[src/rtl/pb_gesture_decoder.sv]
// Turns debounced push-button events into single/double/long-press and auto-repeat pulses.
// Optional PB_AUTOREPEAT_EN: when defined, LONG emits o_repeat every REPEAT_CYCLES.
module pb_gesture_decoder #(
    parameter int LONG_CYCLES   = 20000000,
    parameter int GAP_CYCLES    = 5000000,
    parameter int REPEAT_CYCLES = 2500000
) (
    input  logic i_clk,
    input  logic i_rst_n,
    input  logic i_pb_status,
    input  logic i_pb_press,
    input  logic i_pb_release,
    output logic o_single,
    output logic o_double,
    output logic o_long,
    output logic o_repeat,
    output logic o_busy
);

    localparam int MAX_LG    = (LONG_CYCLES > GAP_CYCLES) ? LONG_CYCLES : GAP_CYCLES;
    localparam int MAX_C     = (MAX_LG > REPEAT_CYCLES) ? MAX_LG : REPEAT_CYCLES;
    localparam int CNT_WIDTH = $clog2(MAX_C) + 1;

    localparam logic [CNT_WIDTH-1:0] LONG_LAST = CNT_WIDTH'(LONG_CYCLES - 1);
    localparam logic [CNT_WIDTH-1:0] GAP_LAST  = CNT_WIDTH'(GAP_CYCLES - 1);
`ifdef PB_AUTOREPEAT_EN
    localparam logic [CNT_WIDTH-1:0] REP_LAST  = CNT_WIDTH'(REPEAT_CYCLES - 1);
`endif

    localparam logic [2:0] S_IDLE   = 3'd0;
    localparam logic [2:0] S_HELD   = 3'd1;
    localparam logic [2:0] S_GAP    = 3'd2;
    localparam logic [2:0] S_SECOND = 3'd3;
    localparam logic [2:0] S_LONG   = 3'd4;

    logic [2:0]           state, state_nx;
    logic [CNT_WIDTH-1:0] timer, timer_nx;
    logic                 low_seen, low_nx;
    logic                 guard_lo;
    logic                 single_nx, double_nx, long_nx, repeat_nx;

    // Level low with no release pulse: a candidate missed release.
    assign guard_lo = !i_pb_status && !i_pb_release;

    always_comb begin
        state_nx  = state;
        timer_nx  = timer + 1'b1;
        low_nx    = 1'b0;
        single_nx = 1'b0;
        double_nx = 1'b0;
        long_nx   = 1'b0;
        repeat_nx = 1'b0;
        case (state)
            S_IDLE: begin
                timer_nx = '0;
                if (i_pb_press) state_nx = S_HELD;
            end
            S_HELD: begin
                low_nx = guard_lo;
                if (i_pb_release) begin
                    state_nx = S_GAP;
                end else if (low_seen && guard_lo) begin
                    state_nx = S_IDLE;
                end else if (timer == LONG_LAST) begin
                    state_nx = S_LONG;
                    long_nx  = 1'b1;
                end
            end
            S_GAP: begin
                if (i_pb_press) begin
                    state_nx  = S_SECOND;
                    double_nx = 1'b1;
                end else if (timer == GAP_LAST) begin
                    state_nx  = S_IDLE;
                    single_nx = 1'b1;
                end
            end
            S_SECOND: begin
                timer_nx = '0;
                low_nx   = guard_lo;
                if (i_pb_release || (low_seen && guard_lo)) state_nx = S_IDLE;
            end
            S_LONG: begin
                low_nx = guard_lo;
                if (i_pb_release || (low_seen && guard_lo)) begin
                    state_nx = S_IDLE;
                end else begin
`ifdef PB_AUTOREPEAT_EN
                    if (timer == REP_LAST) begin
                        repeat_nx = 1'b1;
                        timer_nx  = '0;
                    end
`else
                    timer_nx = '0;
`endif
                end
            end
            default: begin
                state_nx = S_IDLE;
                timer_nx = '0;
            end
        endcase
        // Every state entry restarts the timer.
        if (state_nx != state) timer_nx = '0;
    end

    always_ff @(posedge i_clk) begin
        if (!i_rst_n) begin
            state    <= S_IDLE;
            timer    <= '0;
            low_seen <= 1'b0;
            o_single <= 1'b0;
            o_double <= 1'b0;
            o_long   <= 1'b0;
            o_repeat <= 1'b0;
            o_busy   <= 1'b0;
        end else begin
            state    <= state_nx;
            timer    <= timer_nx;
            low_seen <= low_nx;
            o_single <= single_nx;
            o_double <= double_nx;
            o_long   <= long_nx;
            o_repeat <= repeat_nx;
            o_busy   <= (state_nx != S_IDLE);
        end
    end

endmodule

[config.mk]
export PLATFORM = ihp-sg13g2
export DESIGN_NAME = pb_gesture_decoder
export DESIGN_NICKNAME = d
export VERILOG_FILES = /design/src/rtl/pb_gesture_decoder.sv
export SDC_FILE = /design/constraint.sdc
export NUM_CORES = 1
export LEC_CHECK = 0
export ABC_AREA = 1
export BUFFER_PORTS_ARGS = -buffer_cell sg13g2_buf_2
export CAP_MARGIN = 30
export CORE_UTILIZATION = 60
export DETAILED_ROUTE_END_ITERATION = 8
export PLACE_DENSITY_LB_ADDON = 0.12
export SLEW_MARGIN = 20
export SYNTH_ARGS = -nofsm -noshare
export SYNTH_HDL_FRONTEND = slang
export SYNTH_SLANG_ARGS = --single-unit
[constraint.sdc]
create_clock -name i_clk -period 4.8 [get_ports i_clk]
set_clock_uncertainty 0.15 [all_clocks]
set_input_delay 0.72 -clock i_clk [delete_from_list [all_inputs] [get_ports i_clk]]
set_output_delay 0.72 -clock i_clk [all_outputs]
set_load 0.005 [all_outputs]
Yosys cells after proc, flatten, opt, wreduce, memory -nomap -nowiden:

Cells that the tools add are included.

* output and inout port bits: 5
* register bits: 34
* word-level logic and storage cells: 46

* multiplexer cells: 13
* equal/unequal tests: 7
* reductions and logical operators: 15
* add/sub/neg operators: 1
* bitwise logic cells: 3

Operators with widths (count)
* case mux 26 bit (2 select lines): 1
* adder 26 x 1 -> 26 bit, second input constant: 1
* == test 26 x 23 -> 1 bit, second input constant: 1
* == test 26 x 25 -> 1 bit, second input constant: 1
* 2-to-1 mux 26 bit: 1
* 2-to-1 mux 3 bit: 7
* case mux 3 bit (4 select lines): 1
* == test 3 x 2 -> 1 bit, second input constant: 2
* OR reduction 2 bit: 3
* OR reduction 3 bit: 2
* AND reduction 2 bit: 2
* OR reduction 4 bit: 1
* == test 3 x 1 -> 1 bit, second input constant: 1
* == test 3 bit, second input constant: 1
* logical NOT 3 bit: 1
* 2-to-1 mux 1 bit: 3
* inequality test 3 bit: 1
* inverter 1 bit: 3
* nonzero test 3 bit: 1
* logical AND 1 bit: 2
* logical NOT 1 bit: 2
* logical OR 1 bit: 1

Logic depth before layout (Yosys ltp):

Gate-level depths: netlist of the first run.

* word-level depth: 8
* mapped depth: 14

Least setup slack after synthesis of the first run:

OpenSTA, ideal clock, no wires.

* path kind: in2reg
* start: input i_pb_status
* end: register timer[21]
* buffers on the path: 1
* arrival time: 1761 ps
* required time: 4520 ps
* stages: 14
* path slack: 2758 ps
* path through: nor2b_1 -> nor2_1 -> inv_1 -> nor2_1 -> inv_1 -> a221oi_1 -> nand2_1 -> nand2b_1 -> a21oi_1 -> nand2_1 -> nor2_1 -> inv_1 -> buf_1 -> nor3_1

* longest elaborated chain between the ends: 8
* elaborated cells on any way between the ends: 12

RTL lines
* start: declaration: line 10 `input logic i_pb_status,`
* logical NOT 1 bit (*): line 43 `assign guard_lo = !i_pb_status && !i_pb_release;`
* logical AND 1 bit (*): line 43
* logical AND 1 bit (*): line 62, 81, 85
* 2-to-1 mux 3 bit / logical OR 1 bit (equally long branches): line 62, 81, 85
* 2-to-1 mux 3 bit (on tied branches): line 60, 81, 85
* case mux 3 bit (4 select lines): line 53 `case (state)`
* inequality test 3 bit: line 104 `if (state_nx != state) timer_nx = '0;`
* OR reduction 2 bit (no line)
* end signal: assignment: line 119 `timer <= timer_nx;`
* end: declaration: line 37 `logic [CNT_WIDTH-1:0] timer, timer_nx;`

Every way passes the cells marked *; elsewhere a longest branch is shown, timed or not.
A chain may end at the register's enable or synchronous reset.

Final worst setup path of the first run:

* start: register timer[0]
* end: register timer[25]

* longest elaborated chain between the ends: 7
* elaborated cells on any way between the ends: 13

RTL lines
* == test 26 x 25 -> 1 bit: line 64 `end else if (timer == LONG_LAST) begin`
* 2-to-1 mux 3 bit: line 64
* 2-to-1 mux 3 bit: line 62 `end else if (low_seen && guard_lo) begin`
* 2-to-1 mux 3 bit: line 60 `if (i_pb_release) begin`
* case mux 3 bit (4 select lines): line 53
* inequality test 3 bit: line 104
* OR reduction 2 bit (no line)

Several ways; a longest one is shown, not always the timed one.

==> flow_metrics.py, run 1 <==
metrics = {
    "synthesis": {
        "synth_compound_area_share_pct": 3.47,
        "ys_warn_count": 1,
        "yosys_register_bits": 34,
        "netlist_top_cells_count": "inv_1 (41), nor2_1 (38), dfrbpq_1 (34), nor3_1 (28), nand2_1 (16)",
        "synth_comb_area_leader": "simple AND/OR/NAND/NOR gates",
        "avgSynthCellArea_um2": 14.7,
        "synth_most_common_cell": "inv_1",
        "synth.top_cell.area_share_pct": 53.2,
        "synth_top_flop_cell": "dfrbpq_1",
        "ys_types": 22,
        "syn_area_mm2": 0.00313,
        "syn_inst": 213,
        "yosys.area_share.simple_pct": 34.6,
        "seq_area_frac_synth_pct": 53.2,
        "synth_largest_area_cell": "dfrbpq_1",
        "synth_xor_area_share_pct": 0.463,
        "muxShareOfSynthArea_pct": 0,
        "ys_top_cells_by_area": "dfrbpq_1 (53%), nor2_1 (8.8%), nor3_1 (8.1%), inv_1 (7.1%), nand2_1 (3.7%)",
    },
    "floorplan": {
        "rows": 18,
        "initial_core_util_pct": 64.0,
        "io_pins": 10,
        "die_w_um": 107,
        "core-area_mm2": 0.00490,
        "die_y_um": 107,
        "fp.dieArea_mm2": 0.0115,
        "n_tap_cell": 0,
    },
    "sta": {
        "final_max_slew_viol_count": 0,
        "hold_viol_final": 0,
        "fmax_mhz": 450,
        "tightest_slew_ps": 303,
        "grt_setup_unrepaired": "false",
        "drv_fanout": 0,
        "period_needed_ps": 2220,
        "timing.slew.headroom_pct": 87.9,
        "finalCritPeriodShare_pct": 46.3,
        "tns_ps": 0,
        "setup_violations": 0,
    },
    "clock_network": {
        "cts_root_buffer": "buf_4",
        "post_cts_resized": 0,
        "h-tree-depth": 3,
        "worstSkewPairLatency_ps": 220,
        "clk_pin_slew_ps": 40,
        "ctsHoldBuffers": 0,
        "cts_inserted_buffers": 9,
        "cts.path.max_buffers": 2,
        "cts_setup_buffers": 0,
        "cts_tree": "done",
        "cts.sinks": 34,
    },
    "cells_and_area": {
        "finalNonFillerCells": 269,
        "drive_gt1_share_pct": 9.67,
        "seqCellArea_mm2": 0.00167,
        "fin_nets": 270,
        "multi_input_area_mm2": 0.00121,
        "fillers": 241,
        "syn_to_final_growth_pct": 15.2,
        "num_antenna_cells": 0,
    },
    "global_routing": {
        "grt_util_all_layers_pct": 6.09,
        "antenna_found_initial": 0,
        "grt_max_degree": 9,
        "grt_overflow_total": 0,
        "grt_pass1_wl_mm": 7.57,
        "grt_pass1_vias": 1429,
    },
    "drt": {
        "first_pass_iters": 4,
        "drt-initial-drc-count": 64,
        "num_vias": 1428,
        "wl_mm": 4.37,
        "ant_nets": 0,
        "wire_per_inst_um": 16.2,
        "via_per_inst": 5.31,
        "drc": 0,
    },
    "setup_path": {
        "slowest_delay_ps": 250,
        "crit_path_start_kind": "register",
        "crit_slowest_cell": "nand4_1",
        "timing_worst_setup_path_type": "reg -> reg",
        "worstPathArrival_ps": 2170,
        "cp_common_cell": "nor3_2",
        "crit_buf_inv": 0,
        "cp_top_family": "simple AND/OR/NAND/NOR gates",
        "critPathMaxFanout": 4,
        "end_kind": "register",
        "path_cells": "nand2_2 > nor3_2 > nand4_1 > nor3_2 > nand4_1 > nor3_2 > nand4_1 > nor3_2 > nand3_1 > nand2_1 > nand2_1 > nor2b_1",
        "cp.required_ps": 4750,
    },
    "status": {
        "status": "finished clean",
    },
    "power": {
        "sw_frac_of_total_pct": 14.0,
        "combPwrFrac_pct": 2.8,
        "ir_worst_vdd_uv": 1310,
        "power_frac_seq_pct": 71.8,
        "p_leak_nw": 92.1,
        "intPower_mw": 0.463,
        "p_sw_mw": 0.0752,
        "p_per_area_mw_per_mm2": 149,
        "clockPowerShare_pct": 25.4,
    },
    "run": {
        "cap_violations": 0,
    },
    "placed_design": {
        "port_buffers": 8,
        "gp_congestion": 0.455,
        "hpwl_mm": 3.54,
        "place_inst": 254,
    },
    "worst_hold_path": {
        "hp-class": "reg -> reg",
    },
}
worst paths after layout:
kind / to / startpoint / depth (start not counted) / slack [ps]
worst max register to register: timer[25]$_SDFF_PP0_ / timer[0]$_SDFF_PP0_ / 12 / 2580
worst max-delay path: timer[25]$_SDFF_PP0_ / timer[0]$_SDFF_PP0_ / 12 / 2580
worst min-delay path: timer[0]$_SDFF_PP0_ / timer[0]$_SDFF_PP0_ / 1 / 130
worst min register to register: timer[0]$_SDFF_PP0_ / timer[0]$_SDFF_PP0_ / 1 / 130
area by class of cell:
type | count | share of cell area [%]
Clock buffer | 9 | 3.62
Timing Repair Buffer | 11 | 2.61
Multi-Input combinational cell | 133 | 33.5
Inverter | 41 | 6.18
Clock inverter | 6 | 0.905
Sequential cell | 34 | 46.2
Tie cell | 35 | 7.04
power by group through the flow:
stage	Sequential (mW)	Combinational (mW)	Clock, mW
after floorplan	0.391	0.0105	0
after global routing	0.387	0.0176	0.151
final	0.387	0.0149	0.137
after detailed placement	0.391	0.0145	0
after CTS	0.387	0.0146	0.140
after global placement	0.391	0.0146	0
stage by stage:
step	power [mW]	hold WS, ps	utilization, %	worst slack, ps	cell area (um2)
after floorplan	0.401	108	-	2760	3370
after global placement	0.406	125	70.3	2490	3450
after detailed placement	0.406	126	70.3	2400	3450
after CTS	0.542	137	73.7	2610	3610
after global routing	0.555	149	73.7	2360	3610
final	0.538	133	73.7	2580	3610
cell families (layout without fill, tap and decap cells):
| family | Yosys count | count (layout) |
|---|---|---|
| compound gates | 11 | 11 |
| xor+xnor | 1 | 1 |
| buf+inv | 44 | 67 |
| flops | 34 | 34 |
| other cells | 2 | 35 |
| simple gates | 121 | 121 |
layer usage:
layer | wire [um] | vias up | share of wire, % | global-route usage (%)
Metal4 | 156 | 0 | 3.6 | 0.639
Metal5 | 0 | - | 0 | 0
Metal3 | 1970 | 38 | 45 | 9.96
Metal2 | 2240 | 594 | 51 | 14.4
Metal1 | - | 796 | - | -
cell usage in the layout (no fill, tap or decap):
master    Yosys  routed
xnor2_1       1       1
dfrbpq_1     34      34
nand3b_1      1       1
buf_2         0       8
a21o_1        1       1
nor4_1        8       8
nor3_2        5       5
nor2_1       38      38
a21oi_1       9       9
nand2b_1      1       1
and3_1        2       2
tielo         1       1
nand2_2       2       2
nand4_1       9       9
buf_4         0       9
a221oi_1      1       1
nor3_1       28      28
nand2_1      16      16
nor2_2        2       2
buf_1         3       3
nor2b_1       5       5
inv_1        41      47
nand3_1       4       4
tiehi         1      34
registers in the layout, summed over array words and instances, names as in the netlist:
signal	count
timer	26
state	3
low_seen	1
o_busy	1
o_double	1
o_long	1
o_single	1
No activity file was read; power rests on OpenSTA's default activity.
==> run 2, diff against run 1 <==
--- a/config.mk
+++ b/config.mk
@@ -5,7 +5,7 @@
 export SDC_FILE = /design/constraint.sdc
 export NUM_CORES = 1
 export LEC_CHECK = 0
-export ABC_AREA = 1
+export ABC_AREA = 0
 export BUFFER_PORTS_ARGS = -buffer_cell sg13g2_buf_2
 export CAP_MARGIN = 30
 export CORE_UTILIZATION = 60
==> constraint.sdc (replaced) <==
create_clock -name i_clk -period 2.1 [get_ports i_clk]
set_clock_uncertainty 0.15 [all_clocks]
set_input_delay 0.315 -clock i_clk [delete_from_list [all_inputs] [get_ports i_clk]]
set_output_delay 0.315 -clock i_clk [all_outputs]
set_load 0.005 [all_outputs]
==> flow_metrics.py, run 2 <==
metrics = {
    "floorplan": {
        "n_tap_cell": 0,
        "core-area_mm2": 0.00527,
        "initial_core_util_pct": 62.0,
        "die_w_um": 109,
        "io_pins": 10,
        "rows": 19,
        "die_y_um": 109,
        "fp.dieArea_mm2": 0.0118,
    },
    "synthesis": {
        "avgSynthCellArea_um2": 16.9,
        "syn_inst": 194,
        "synth_comb_area_leader": "simple AND/OR/NAND/NOR gates",
        "netlist_top_cells_count": "dfrbpq_1 (34), nor2_1 (32), xnor2_1 (13), nor3_1 (12), xor2_1 (12)",
        "synth_most_common_cell": "dfrbpq_1",
        "synth.top_cell.area_share_pct": 50.9,
        "yosys.area_share.simple_pct": 30.4,
        "ys_types": 29,
        "seq_area_frac_synth_pct": 50.9,
        "ys_top_cells_by_area": "dfrbpq_1 (51%), nor2_1 (7.1%), xnor2_1 (5.8%), xor2_1 (5.3%), nor3_1 (3.3%)",
        "syn_area_mm2": 0.00327,
        "synth_largest_area_cell": "dfrbpq_1",
        "synth_compound_area_share_pct": 2.99,
        "yosys_register_bits": 34,
        "ys_warn_count": 1,
        "synth_xor_area_share_pct": 11.1,
        "muxShareOfSynthArea_pct": 0,
        "synth_top_flop_cell": "dfrbpq_1",
    },
    "cells_and_area": {
        "largest_register_ffs": 26,
        "fin_nets": 249,
        "drive_gt1_share_pct": 8.06,
        "fin_area_mm2": 0.00369,
        "syn_to_final_growth_pct": 12.8,
        "reg.largest.list": "timer x26, state x3",
        "final_cell_mix": "dfrbpq_1 (34), tiehi (34), nor2_1 (32), inv_1 (15), xnor2_1 (13)",
        "top_register": "timer",
        "num_antenna_cells": 0,
        "fillers": 270,
    },
    "power": {
        "total_power_mw": 1.25,
        "p_per_area_mw_per_mm2": 338,
        "p_leak_nw": 108,
        "ir_worst_vdd_uv": 3450,
    },
    "drt": {
        "first_pass_iters": 4,
        "drc": 0,
        "drt-initial-drc-count": 97,
        "via_per_inst": 5.78,
        "ant_nets": 0,
        "wl_mm": 4.79,
        "num_vias": 1433,
        "wire_per_inst_um": 19.3,
    },
    "clock_network": {
        "clk_pin_slew_ps": 40,
        "cts.sinks": 34,
        "post_cts_resized": 0,
        "h-tree-depth": 3,
        "cts.path.max_buffers": 2,
        "cts_root_buffer": "buf_4",
        "ctsHoldBuffers": 0,
        "cts_tree": "done",
        "cts_setup_buffers": 0,
        "cts_inserted_buffers": 9,
        "worstSkewPairLatency_ps": 220,
    },
    "sta": {
        "timing.slew.headroom_pct": 85.7,
        "grt_setup_unrepaired": "false",
        "period_needed_ps": 1800,
        "fmax_mhz": 555,
        "tns_ps": 0,
        "drv_fanout": 0,
        "final_max_slew_viol_count": 0,
        "fin_ws_ps": 298,
        "finalCritPeriodShare_pct": 85.8,
        "tightest_slew_ps": 360,
        "setup_violations": 0,
        "hold_viol_final": 0,
    },
    "global_routing": {
        "grt_overflow_total": 0,
        "antenna_found_initial": 0,
        "grt.busiest_layer": "Metal2",
        "grtUsagemetal4_pct": 0.121,
        "grt_max_degree": 9,
        "metal2_usage_pct": 15.6,
        "grt_pass1_vias": 1404,
        "grt_pass1_wl_mm": 8.05,
        "grt_util_metal3_pct": 9.25,
        "grt_util_all_layers_pct": 6.02,
    },
    "placed_design": {
        "place_ws_ps": 347,
        "gp_congestion": 0.479,
        "port_buffers": 8,
        "dpl_cell_area_mm2": 0.00353,
        "hpwl_mm": 3.62,
    },
    "setup_path": {
        "end_kind": "register",
        "critPathMaxFanout": 8,
        "worstPathArrival_ps": 1750,
        "r2r-start": "timer[1]$_SDFF_PP0_",
        "cp-startpoint": "timer[1]$_SDFF_PP0_",
        "cp.required_ps": 2050,
        "crit_path_start_kind": "register",
        "timing_worst_setup_path_type": "reg -> reg",
    },
    "worst_hold_path": {
        "hp-start": "i_pb_status",
        "hp-class": "in -> reg",
    },
    "run": {
        "cap_violations": 0,
    },
    "status": {
        "status": "finished clean",
    },
}
-- run 2: report_power, final --
| part | internal [mW] | switching (mW) |
|---|---|---|
| clock | 0.165 | 0.156 |
| combinational | 0.0122 | 0.0252 |
| sequential | 0.883 | 0.00513 |
| total | 1.06 | 0.186 |
-- run 2: routing by layer --
| layer | share of wire, % | wire length, um | up-vias |
|---|---|---|---|
| Metal3 | 44 | 2090 | 46 |
| Metal2 | 53 | 2540 | 630 |
| Metal4 | 3.4 | 161 | 0 |
| Metal1 | - | - | 757 |
| Metal5 | 0 | 0 | - |
-- run 2: path summary, 6_finish.rpt --
check	end	slack, ps	depth (start not counted)
max	timer[18]$_SDFF_PP0_	300	6
min	low_seen$_SDFF_PN0_	80	2
max reg2reg	timer[18]$_SDFF_PP0_	300	6
min reg2reg	state[1]$_SDFF_PN0_	160	1
-- run 2: stage by stage --
step	util, %	std cells	hold slack (ps)
after floorplan	-	227	116
after global placement	66.9	233	140
after detailed placement	66.9	233	145
after CTS	70.0	248	73.3
after global routing	70.0	248	61.4
final	70.0	248	76.2
-- run 2: critical path, cell delays in order, from the launching register on --
cell	delay (ps)
dfrbpq_1	230
and4_1	190
and3_1	170
nand4_1	240
a22oi_1	370
buf_1	240
nor2_1	80
-- run 2: kinds of logic after synthesis --
kind of cell	after synthesis
and+or+nand+nor	108
DFF	34
xor gates and xnor gates	25
buffers and inverters	15
other	2
AOI/OAI and AO/OA	10
-- run 2: final cells by class --
cell class                      instances  area (um2)  area share [%]
Sequential cell                        34        1670            45.1
Multi-Input combinational cell        143        1460            39.5
Tie cell                               35         254            6.88
Clock buffer                            9         131            3.54
Timing Repair Buffer                   12         102            2.75
Inverter                                9        49.0            1.33
Clock inverter                          6        32.7           0.885
==> run 3, diff against run 2 <==
==> constraint.sdc (replaced) <==
create_clock -name i_clk -period 2.26 [get_ports i_clk]
set_clock_uncertainty 0.15 [all_clocks]
set_input_delay 0.339 -clock i_clk [delete_from_list [all_inputs] [get_ports i_clk]]
set_output_delay 0.339 -clock i_clk [all_outputs]
set_load 0.005 [all_outputs]
==> flow_metrics.py, run 3 (synthesized netlist as in run 2, its figures left out) <==
metrics = {
    "placed_design": {
        "hpwl_mm": 3.70,
        "port_buffers": 8,
        "gp_congestion": 0.475,
        "place_ws_ps": 447,
    },
    "global_routing": {
        "grt_overflow_total": 0,
        "grt_pass1_vias": 1419,
        "grt_util_all_layers_pct": 6.25,
        "antenna_found_initial": 0,
        "grt_pass1_wl_mm": 8.24,
        "grt_max_degree": 9,
    },
    "clock_network": {
        "worstSkewPairLatency_ps": 220,
        "cts_root_buffer": "buf_4",
        "cts.path.max_buffers": 2,
        "post_cts_resized": 0,
        "cts_inserted_buffers": 9,
        "clk_pin_slew_ps": 40,
        "cts.sinks": 34,
        "ctsHoldBuffers": 0,
        "cts_setup_buffers": 0,
        "cts_tree": "done",
        "h-tree-depth": 3,
    },
    "sta": {
        "setup_violations": 0,
        "tightest_slew_ps": 351,
        "final_max_slew_viol_count": 0,
        "fin_ws_ps": 457,
        "grt_setup_unrepaired": "false",
        "finalCritPeriodShare_pct": 79.8,
        "period_needed_ps": 1800,
        "hold_viol_final": 0,
        "fmax_mhz": 555,
        "tns_ps": 0,
        "timing.slew.headroom_pct": 86.0,
        "drv_fanout": 0,
    },
    "status": {
        "status": "finished clean",
    },
    "setup_path": {
        "r2r-start": "timer[0]$_SDFF_PP0_",
        "critPathMaxFanout": 8,
        "end_kind": "register",
        "cp.required_ps": 2210,
        "cp_top_family": "simple AND/OR/NAND/NOR gates",
        "rr_endpoint": "timer[17]$_SDFF_PP0_",
        "timing_worst_setup_path_type": "reg -> reg",
        "crit_slowest_cell": "a22oi_1",
        "path_cells": "and4_1 > and3_1 > nand4_1 > a22oi_1 > buf_1 > nor2_1",
        "worstPathArrival_ps": 1760,
        "crit_path_start_kind": "register",
        "crit_buf_inv": 1,
        "reg2reg_depth": 6,
        "slowest_delay_ps": 370,
        "rrSetupSlack_ps": 460,
    },
    "drt": {
        "num_vias": 1440,
        "drt-initial-drc-count": 183,
        "first_pass_iters": 4,
        "drc": 0,
        "wl_mm": 4.88,
        "wire_per_inst_um": 19.7,
        "via_per_inst": 5.81,
        "ant_nets": 0,
    },
    "cells_and_area": {
        "num_antenna_cells": 0,
        "fin_nets": 249,
        "largest_register_ffs": 26,
        "drive_gt1_share_pct": 8.06,
        "reg.largest.list": "timer x26, state x3",
        "top_register": "timer",
        "syn_to_final_growth_pct": 12.8,
        "final_cell_mix": "dfrbpq_1 (34), tiehi (34), nor2_1 (32), inv_1 (15), xnor2_1 (13)",
    },
    "worst_hold_path": {
        "holdPathStages": 2,
        "hp-class": "in -> reg",
        "hold_end": "low_seen$_SDFF_PN0_",
        "hp-start": "i_pb_status",
    },
    "power": {
        "p_leak_nw": 111,
        "ir_worst_vdd_uv": 2530,
        "p_per_area_mw_per_mm2": 313,
    },
    "run": {
        "cap_violations": 0,
    },
    "floorplan": {
        "n_tap_cell": 0,
        "die_w_um": 109,
        "rows": 19,
        "initial_core_util_pct": 62.0,
        "io_pins": 10,
        "die_y_um": 109,
        "fp.dieArea_mm2": 0.0118,
        "core-area_mm2": 0.00527,
    },
}
==> run 3: cell type report <==
type,instances,area (um2)
clock inverters,6,32.7
clock buffers,9,131
inverters,9,49.0
multi-input cells,143,1460
fillers,255,1580
repair buffers,12,102
tie cells,35,254
flip-flops and latches,34,1670
==> run 3: where the power goes <==
group / switching, mW / internal, mW / total [mW]
registers: 0.00437 / 0.820 / 0.825
clock network: 0.142 / 0.154 / 0.296
logic: 0.0238 / 0.0113 / 0.0352
total: 0.171 / 0.985 / 1.16
==> run 3: worst max path at each step <==
stage                              startpoint              endpoint  cells past startpoint
after floorplan           timer[1]$_SDFF_PP0_  timer[21]$_SDFF_PP0_                      5
after global placement    timer[9]$_SDFF_PP0_   timer[2]$_SDFF_PP0_                      6
after detailed placement           i_pb_press  timer[17]$_SDFF_PP0_                      6
after CTS                 timer[1]$_SDFF_PP0_  timer[17]$_SDFF_PP0_                      6
after global routing      timer[0]$_SDFF_PP0_  timer[17]$_SDFF_PP0_                      6
final                     timer[0]$_SDFF_PP0_  timer[17]$_SDFF_PP0_                      6
==> run 3: stage by stage <==
stage | util [%] | instances | power (mW) | hold WS, ps | area (um2)
after global placement | 66.9 | 233 | 0.866 | 142 | 3530
after CTS | 70.0 | 248 | 1.16 | 97.9 | 3690
after floorplan | - | 227 | 0.861 | 116 | 3510
after detailed placement | 66.9 | 233 | 0.868 | 148 | 3530
after global routing | 70.0 | 248 | 1.20 | 78.6 | 3690
final | 70.0 | 248 | 1.16 | 101 | 3690
==> run 3: metal layers <==
layer,up-vias,wire length (um),global-route usage (%)
Metal1,754,-,-
Metal2,618,2590,16.5
Metal3,68,2010,9.22
Metal4,0,270,0.323
Metal5,-,0,0
